## config.mk

```make
export PLATFORM = ihp-sg13g2
export DESIGN_NAME = mux_scan_sequencer
export DESIGN_NICKNAME = d
export VERILOG_FILES = /design/src/rtl/mux_scan_sequencer.sv
export SDC_FILE = /design/constraint.sdc
export NUM_CORES = 1
export LEC_CHECK = 0
export ABC_AREA = 1
export BUFFER_PORTS_ARGS = -buffer_cell sg13g2_buf_4
export CORE_MARGIN = 20
export CORE_UTILIZATION = 40
export CTS_BUF_LIST = sg13g2_buf_8
export CTS_CLUSTER_DIAMETER = 40
export DETAILED_ROUTE_END_ITERATION = 8
export GPL_ROUTABILITY_DRIVEN = 0
export PLACE_DENSITY_LB_ADDON = 0.2
export SLEW_MARGIN = 25
export SYNTH_ARGS = -nofsm -noshare
export SYNTH_HDL_FRONTEND = slang
export SYNTH_SLANG_ARGS = --single-unit
```

## constraint.sdc

```tcl
create_clock -name clk -period 2.1 [get_ports clk]
set_clock_uncertainty 0.1 [all_clocks]
set_input_delay 0.21 -clock clk [delete_from_list [all_inputs] [get_ports clk]]
set_output_delay 0.21 -clock clk [all_outputs]
set_load 0.02 [all_outputs]
```

## src/rtl/mux_scan_sequencer.sv

```systemverilog
// Scan sequencer for a 4:1 select mux: walks the enabled channels, waits SETTLE
// clocks on each, samples the mux output, and publishes a 4-bit frame snapshot.
module mux_scan_sequencer #(
    parameter int SETTLE = 2
) (
    input  logic       clk,
    input  logic       rst,
    input  logic       start,
    input  logic       continuous,
    input  logic [3:0] mask,
    input  logic       mux_o,
    output logic       S,
    output logic       T,
    output logic       busy,
    output logic       frame_valid,
    output logic [3:0] frame
);

    typedef enum logic [1:0] {
        ST_IDLE,
        ST_SETTLE,
        ST_SAMPLE,
        ST_DONE
    } state_t;

    localparam logic [3:0] CNT_LAST = 4'(SETTLE - 1);

    state_t     state, state_n;
    logic [1:0] sel, sel_n;
    logic [3:0] cnt, cnt_n;
    logic [3:0] mask_q, mask_n;
    logic [3:0] shadow, shadow_n;
    logic [3:0] frame_n;
    logic       frame_valid_n;
    logic [2:0] next_hit;

    function automatic logic [1:0] first_chan(input logic [3:0] m);
        first_chan = 2'd0;
        for (int i = 3; i >= 0; i--) begin
            if (m[i]) first_chan = 2'(i);
        end
    endfunction

    // Returns {found, index} of the lowest enabled channel above cur; never wraps.
    function automatic logic [2:0] next_above(input logic [3:0] m, input logic [1:0] cur);
        next_above = 3'b000;
        for (int i = 3; i >= 0; i--) begin
            if (m[i] && (i > int'(cur))) next_above = {1'b1, 2'(i)};
        end
    endfunction

    assign next_hit = next_above(mask_q, sel);

    always_comb begin
        // NOTE: every variable gets its hold value first so no path leaves it unassigned (no latches).
        state_n       = state;
        sel_n         = sel;
        cnt_n         = cnt;
        mask_n        = mask_q;
        shadow_n      = shadow;
        frame_n       = frame;
        frame_valid_n = 1'b0;

        case (state)
            ST_IDLE: begin
                if (start && (mask != 4'b0000)) begin
                    mask_n   = mask;
                    shadow_n = 4'b0000;
                    sel_n    = first_chan(mask);
                    cnt_n    = 4'd0;
                    state_n  = ST_SETTLE;
                end
            end
            ST_SETTLE: begin
                if (cnt == CNT_LAST) begin
                    state_n = ST_SAMPLE;
                end else begin
                    cnt_n = cnt + 4'd1;
                end
            end
            ST_SAMPLE: begin
                shadow_n[sel] = mux_o;
                if (next_hit[2]) begin
                    sel_n   = next_hit[1:0];
                    cnt_n   = 4'd0;
                    state_n = ST_SETTLE;
                end else begin
                    state_n = ST_DONE;
                end
            end
            ST_DONE: begin
                frame_n       = shadow;
                frame_valid_n = 1'b1;
                state_n       = ST_IDLE;
                if (continuous) begin
                    mask_n = mask;
                    if (mask != 4'b0000) begin
                        shadow_n = 4'b0000;
                        sel_n    = first_chan(mask);
                        cnt_n    = 4'd0;
                        state_n  = ST_SETTLE;
                    end
                end
            end
            default: state_n = ST_IDLE;
        endcase
    end

    // NOTE: sequential state uses non-blocking assignments so all registers update together.
    always_ff @(posedge clk or posedge rst) begin
        if (rst) begin
            state       <= ST_IDLE;
            sel         <= 2'b00;
            cnt         <= 4'd0;
            mask_q      <= 4'b0000;
            shadow      <= 4'b0000;
            frame       <= 4'b0000;
            frame_valid <= 1'b0;
        end else begin
            state       <= state_n;
            sel         <= sel_n;
            cnt         <= cnt_n;
            mask_q      <= mask_n;
            shadow      <= shadow_n;
            frame       <= frame_n;
            frame_valid <= frame_valid_n;
        end
    end

    assign S    = sel[1];
    assign T    = sel[0];
    assign busy = (state != ST_IDLE);

endmodule

```

==> impl_metrics.json, run 1 <==
{
  "rr_worst_depth": 7,
  "status": "complete, no violations",
  "synth_warnings": 1,
  "fin_nets": 160,
  "ant_nets": 0,
  "p_comb_share_pct": 30.6,
  "rr_endpoint": "cnt[3]",
  "drt_drc_violations_left": 0,
  "nWellTaps": 0,
  "internal_power_w": 0.00109,
  "critPathLaunch": "state[1]",
  "r2r_slack_ns": 1.0,
  "stdcell_count": 149,
  "crit_fanout": 6,
  "diodes": 0,
  "period_share_pct": 52.5,
  "drtIter0Drc": 16,
  "die_x_um": 110,
  "clock-root-buffer": "buf_8",
  "post_cts_resized": 0,
  "min_period_ns": 1.10,
  "hpwl_um": 2570,
  "place_inst": 144,
  "crit_slowest_cell": "dfrbpq_1",
  "maxSlewViolCount": 0,
  "gr-total-overflow": 0,
  "cts-buffers-inserted": 5,
  "endpoint": "cnt[3]",
  "yosysUniqueCellTypes": 20,
  "io_pins": 17,
  "dp_slack_ns": 1.01,
  "reg2reg_from": "state[1]",
  "via_count": 866,
  "finalSetupTns_ns": 0,
  "grt_pass1_wl_um": 5230,
  "synth_top_area_cell": "dfrbpq_1",
  "arrival_ns": 1.02,
  "powerDensity_nw_per_um2": 661,
  "std_cell_rows": 17,
  "grt_pass1_vias": 913,
  "hold_class": "in2reg",
  "dieArea_sq_um": 12000,
  "max_slew_margin_pct": 91.7,
  "power_frac_seq_pct": 51.8,
  "grt_max_degree": 9,
  "die_h_um": 110,
  "fmax_mhz": 906,
  "core_area_sq_um": 4440,
  "detail_route.wl_per_cell_um": 21.2,
  "port_buffers": 16,
  "path_cells": "nand2_2 > inv_2 > nand3_1 > nor2b_1 > nand2_2 > nand2_1 > nand2_1",
  "finalWorstSetupSlack_ns": 0.997,
  "h-tree-depth": 2,
  "leakage_nw": 148,
  "clock_sinks": 20,
  "rsz0062_at_grt": "no",
  "via_per_inst": 5.81,
  "start_util_pct": 43.5,
  "cpPeakStageDelay_ns": 0.26,
  "routed_wl_um": 3160,
  "clock_latency_ns": 0.14,
  "area_growth_pct": 18.9,
  "mappedNetlistArea_sq_um": 1930,
  "postCtsSetupBuffers": 0,
  "ys.flop_type": "dfrbpq_1",
  "drv_fanout": 0,
  "yosysMostFrequentCell": "nand2_1",
  "syn_inst": 126,
  "setup_viol": 0,
  "clkPwrFrac_pct": 17.6,
  "synthTopCellsByArea": "dfrbpq_1 51%, nand2_1 11%, o21ai_1 5.2%",
  "end_kind": "flip-flop",
  "postCtsHoldBufs": 0,
  "switching_share_pct": 28.4,
  "hold_viol": 0,
  "synth_nets": 135,
  "switching_power_w": 0.000431,
  "cts_tree": "built",
  "start_kind": "flip-flop",
  "drive_above_1_share_pct": 30.9,
  "grt_usage_pct": 4.03,
  "drt-pass1-iter-count": 2,
  "synth-seq-area-share_pct": 50.7,
  "clkSlewWorstSetupHoldPaths_ns": 0.03,
  "synth_top_area_share_pct": 50.7,
  "avgSynthCellArea_sq_um": 15.4,
  "maxCapViolCount": 0,
  "clk_path_buf_depth": 2,
  "total_power_w": 0.00152,
  "cp_data_required_time_ns": 2.02,
  "ir_worst_vdd_v": 0.00656,
  "critical_path_class": "reg2reg",
  "synth_common_cells": "29 x nand2_1, 20 x dfrbpq_1, 11 x inv_1, 11 x o21ai_1, 9 x nand2_2",
  "ys_ff_latch": 20,
  "tightest_slew_ns": 0.207,
  "antenna_found_initial": 0
}
-- power by group through the flow --
| stage | combinational [W] | clock (W) | sequential (W) |
|---|---|---|---|
| floorplan | 0.000307 | 0 | 0.000798 |
| global placement | 0.000459 | 0 | 0.000790 |
| detailed placement | 0.000466 | 0 | 0.000793 |
| CTS | 0.000468 | 0.000275 | 0.000789 |
| global route | 0.000521 | 0.000291 | 0.000800 |
| finish | 0.000465 | 0.000268 | 0.000788 |
-- layer usage --
metal	up-vias	routed length [um]	global-route usage [%]
Metal1	467	-	-
Metal2	393	1610	9.09
Metal3	6	1520	7.24
Metal4	0	34	0
Metal5	-	0	0
-- cells by family after synthesis --
logic type	share of synthesized area, %
flops	50.7
compound gates	7.50
buf+inv	4.41
mux	4.13
simple gates	32.6
xor+xnor	0.750
-- critical path: cells and delay by family, from the launching register on --
family,cells,cell delay [ns]
buffers and inverters,1,0.08
and+or+nand+nor,6,0.55
DFF,1,0.26
-- worst min-delay path by stage --
stage | start | end | slack, ns | cells past startpoint
CTS | mask[2] | mask_q[2] | 0.16 | 3
floorplan | mask_q[2] | mask_q[2] | 0.17 | 2
global placement | shadow[3] | shadow[3] | 0.18 | 2
finish | mask[2] | mask_q[2] | 0.16 | 3
global route | mask[2] | mask_q[2] | 0.17 | 3
detailed placement | shadow[3] | shadow[3] | 0.19 | 2
-- state kept, by name (all words and copies together), names as in the netlist --
register and flops:
frame 4, cnt 4, frame_valid 1, mask_q 3
sel 2, state 2, shadow 4
-- cells in the final DEF (no fill, tap or decap) --
cell,count
nor2b_2,1
buf_8,5
nand2_1,29
inv_2,2
mux2_2,4
o21ai_1,11
inv_4,1
buf_1,2
nand2b_2,1
nor2_1,5
nor2b_1,4
nand3_1,7
nand3b_1,2
inv_1,11
nand2b_1,4
a21oi_1,5
nor2_2,7
dfrbpq_1,20
xnor2_1,1
nor3_1,1
buf_4,16
nand2_2,9
nor4_1,1
-- cell type report --
type                    count  area, sq um
inverters                  14         85.3
multi-input cells          92          869
flip-flops and latches     20          980
repair buffers             18          247
fillers                   259         2140
clock buffers               5          118
-- metrics by stage --
stage	utilization (%)	hold slack, ns	cell area (sq um)
2_1_floorplan	-	0.166	1930
4_1_cts	51.8	0.156	2300
6_report	51.8	0.158	2300
5_1_grt	51.8	0.166	2300
3_5_place_dp	49.1	0.185	2180
3_3_place_gp	49.1	0.181	2180
(Power assumes the default switching activity.)
==> run 2: changes to the inputs <==
clock period = 1 ns   (was 2.1 ns; I/O delays follow)
==> impl_metrics.json, run 2 (synthesis results as in run 1) <==
{
  "clkPwrFrac_pct": 16.7,
  "hold_ws_ns": 0.0460,
  "drv_fanout": 0,
  "io_pins": 17,
  "finalWorstSetupSlack_ns": 0.0579,
  "std_cell_rows": 17,
  "gr-total-overflow": 0,
  "tightest_slew_ns": 0.156,
  "use_metal2_pct": 9.17,
  "reg2reg_from": "state[0]",
  "critical_path_class": "reg2reg",
  "min_to": "mask_q[2]",
  "setup_viol": 0,
  "arrival_ns": 0.86,
  "post-route-util_pct": 55.7,
  "fin_nets": 177,
  "min_path_cells": 3,
  "port_buffers": 16,
  "hold_class": "in2reg",
  "maxSlewViolCount": 0,
  "antenna_found_initial": 0,
  "wl_metal2_um": 1640,
  "end_kind": "flip-flop",
  "period_share_pct": 94.2,
  "hold_viol": 0,
  "cts_tree": "built",
  "final_common_cell": "nand2_1",
  "wl_metal4_um": 14,
  "top_usage_layer": "Metal2",
  "finalSetupTns_ns": 0,
  "nWellTaps": 0,
  "clkSlewWorstSetupHoldPaths_ns": 0.03,
  "ir_worst_vdd_v": 0.0168,
  "clock_latency_ns": 0.14,
  "dp_slack_ns": -0.00216,
  "r2r_slack_ns": 0.06,
  "fmax_mhz": 1060,
  "power_frac_seq_pct": 48.8,
  "clock-root-buffer": "buf_8",
  "wl_metal3_um": 1540,
  "final_cell_mix": "28 x nand2_1, 20 x buf_4, 17 x dfrbpq_1, 14 x buf_1",
  "switching_power_w": 0.000953,
  "fin_area_sq_um": 2470,
  "grt_pass1_vias": 922,
  "core_area_sq_um": 4440,
  "clk_path_buf_depth": 2,
  "drtIter0Drc": 25,
  "maxCapViolCount": 0,
  "grt_use_metal4_pct": 0,
  "rr_worst_depth": 8,
  "drt_drc_violations_left": 0,
  "drt-pass1-iter-count": 4,
  "grt_pass1_wl_um": 5360,
  "top_regs": "cnt x4, frame x4, shadow x4",
  "rr_endpoint": "sel[1]",
  "detail_route.wl_per_cell_um": 19.3,
  "clock_sinks": 20,
  "min_period_ns": 0.942,
  "via_count": 887,
  "place_area_sq_um": 2270,
  "grt_usage_pct": 4.02,
  "leakage_nw": 140,
  "cp_data_required_time_ns": 0.91,
  "dieArea_sq_um": 12000,
  "start_kind": "flip-flop",
  "area_growth_pct": 28.0,
  "cts-buffers-inserted": 5,
  "status": "complete, no violations",
  "hpwl_um": 2610,
  "drive_above_1_share_pct": 34.9,
  "max_slew_margin_pct": 93.8,
  "switching_share_pct": 28.2,
  "grtUsagemetal3_pct": 7.12,
  "internal_power_w": 0.00242,
  "die_h_um": 110,
  "via_per_inst": 5.34,
  "p_comb_share_pct": 34.5,
  "ant_nets": 0,
  "min_from": "mask[2]",
  "h-tree-depth": 2,
  "start_util_pct": 43.5,
  "grt_max_degree": 9,
  "powerDensity_nw_per_um2": 1360,
  "die_x_um": 110,
  "crit_fanout": 4,
  "diodes": 0,
  "routed_wl_um": 3200,
  "postCtsHoldBufs": 0
}
## run 2: cell count changes in the layout (fill, tap and decap cells not counted), sizes merged
cell | previous run | this run
buf | 23 | 40
## run 2: metal layers
metal / up-vias / share of wire [%]
Metal1: 499 / -
Metal2: 379 / 51
Metal3: 9 / 48
Metal4: 0 / 0.44
Metal5: - / 0
## run 2: worst max-delay path by stage
stage             start        end  slack [ns]
5_1_grt        state[0]     sel[1]       -0.02
6_report       state[0]     sel[1]        0.06
3_3_place_gp   state[1]     cnt[2]        0.02
4_1_cts        state[0]     cnt[3]        0.02
2_1_floorplan    sel[1]     cnt[1]        0.02
3_5_place_dp   state[1]  mask_q[1]      -0.002
## run 2: worst max-delay path: stages, from the launching register on
cell and delay, ns:
dfrbpq_2 0.21, inv_4 0.04, nand2_2 0.06, inv_2 0.05, nand2_2 0.06, buf_1 0.09, o21ai_1 0.09, nand2_1 0.07
o21ai_1 0.04
## run 2: final cells by class
cell class,count,area [sq um]
inverters,14,85.3
multi-input cells,92,885
fillers,245,1970
repair buffers,35,401
flip-flops and latches,20,985
clock buffers,5,118
## run 2: metrics by stage
step,cells,total power [W]
final,166,0.00338
after global routing,166,0.00358
after CTS,158,0.00329
after detailed placement,153,0.00272
after global placement,153,0.00270
after floorplan,126,0.00232
## run 2: power groups by stage
stage	clock [W]	combinational [W]	sequential (W)
after detailed placement	0	0.00108	0.00164
after floorplan	0	0.000645	0.00168
after global placement	0	0.00106	0.00164
after global routing	0.000601	0.00131	0.00167
final	0.000565	0.00116	0.00165
after CTS	0.000572	0.00108	0.00164
## run 2: repair_timing
item / 4_1_cts / 5_1_grt
setup endpoints to repair: 3 / 13
setup buffers: 0 / 8
pin swaps: 1 / 4
gates resized for setup: 1 / 6
==> run 3: changes to the inputs <==
RECOVER_POWER = 50   (was unset)
==> impl_metrics.json, run 3 (synthesis results as in run 1) <==
{
  "status": "complete, no violations",
  "place_area_sq_um": 2270,
  "die_x_um": 110,
  "drv_fanout": 0,
  "port_buffers": 16,
  "routed_wl_um": 3210,
  "grt_usage_pct": 4.02,
  "final_cell_mix": "28 x nand2_1, 17 x dfrbpq_1, 17 x buf_1, 16 x buf_4",
  "antenna_found_initial": 0,
  "ir_worst_vdd_v": 0.0168,
  "clock-root-buffer": "buf_8",
  "clk_path_buf_depth": 2,
  "final.fill_count": 247,
  "cts-buffers-inserted": 5,
  "hpwl_um": 2610,
  "grt_max_degree": 9,
  "tightest_slew_ns": 0.229,
  "clock_latency_ns": 0.14,
  "total_power_w": 0.00336,
  "drive_above_1_share_pct": 32.5,
  "nWellTaps": 0,
  "min_period_ns": 0.941,
  "drtIter0Drc": 29,
  "final_common_cell": "nand2_1",
  "max_slew_margin_pct": 90.9,
  "hold_viol": 0,
  "top_regs": "cnt x4, frame x4, shadow x4",
  "reg2reg_from": "state[0]",
  "area_growth_pct": 26.8,
  "finalSetupTns_ns": 0,
  "ant_nets": 0,
  "end_kind": "flip-flop",
  "detail_route.wl_per_cell_um": 19.3,
  "io_pins": 17,
  "dieArea_sq_um": 12000,
  "maxCapViolCount": 0,
  "fin_nets": 177,
  "start_kind": "flip-flop",
  "hold_class": "in2reg",
  "grt_pass1_wl_um": 5360,
  "arrival_ns": 0.85,
  "drt-pass1-iter-count": 3,
  "leakage_nw": 140,
  "min_from": "mask[2]",
  "multiInputGateArea_sq_um": 885,
  "via_per_inst": 5.42,
  "critical_path_class": "reg2reg",
  "maxSlewViolCount": 0,
  "hold_ws_ns": 0.0458,
  "grt_pass1_vias": 922,
  "crit_fanout": 4,
  "fin_area_sq_um": 2450,
  "critPathLaunch": "state[0]",
  "h-tree-depth": 2,
  "clkSlewWorstSetupHoldPaths_ns": 0.03,
  "period_share_pct": 94.1,
  "clock_sinks": 20,
  "cp_data_required_time_ns": 0.91,
  "final-seq-area_sq_um": 985,
  "postCtsHoldBufs": 0,
  "powerDensity_nw_per_um2": 1370,
  "core_area_sq_um": 4440,
  "gr-total-overflow": 0,
  "drt_drc_violations_left": 0,
  "fmax_mhz": 1060,
  "setup_viol": 0,
  "die_h_um": 110,
  "std_cell_rows": 17,
  "via_count": 899,
  "diodes": 0,
  "cts_tree": "built",
  "start_util_pct": 43.5
}
-- run 3: worst paths after layout --
kind / endpoint / slack [ns] / depth (start not counted)
setup / recovery: sel[1] / 0.06 / 8
hold / removal: mask_q[2] / 0.05 / 3
setup reg to reg: sel[1] / 0.06 / 8
hold reg to reg: shadow[3] / 0.19 / 2
max in group asynchronous: shadow[3] / 0.19 / 3
min in group asynchronous: state[0] / 0.31 / 2
-- run 3: layout make-up --
type | instances | area share (%)
clock buffer | 5 | 4.81
inverter | 14 | 3.48
multi-input combinational | 92 | 36.1
sequential | 20 | 40.2
timing repair buffer | 35 | 15.5
-- run 3: timing repair --
item / in CTS / in global routing
cloned: 0 / 0
endpoints found under the hold margin: 0 / 0
setup endpoints to repair: 3 / 13
pin swaps: 1 / 4
setup buffers: 0 / 8
gates resized for setup: 1 / 6
-- run 3: per-layer routing --
metal	wire length, um	share of wire (%)	GRT usage (%)
Metal2	1640	51	9.17
Metal3	1570	49	7.12
Metal4	2	0.062	0
Metal5	0	0	0
-- run 3: metrics by stage --
stage / setup slack, ns / utilization, % / std cells
2_1_floorplan: 0.0162 / - / 126
3_3_place_gp: 0.0167 / 51.1 / 153
3_5_place_dp: -0.00216 / 51.1 / 153
4_1_cts: 0.0168 / 53.8 / 158
5_1_grt: -0.0191 / 55.2 / 166
6_report: 0.0594 / 55.2 / 166
-- run 3: worst max-delay path: stages, from the launching register on --
cell and delay [ns]:
dfrbpq_2 0.21, inv_4 0.04, nand2_2 0.06, inv_2 0.05, nand2_2 0.06, buf_1 0.09, o21ai_1 0.09, nand2_1 0.07
o21ai_1 0.04
-- run 3: power breakdown --
part | total [W] | switching (W) | internal [W]
combinational | 0.00115 | 0.000612 | 0.000542
sequential | 0.00165 | 0.000146 | 0.00150
clock | 0.000565 | 0.000197 | 0.000368
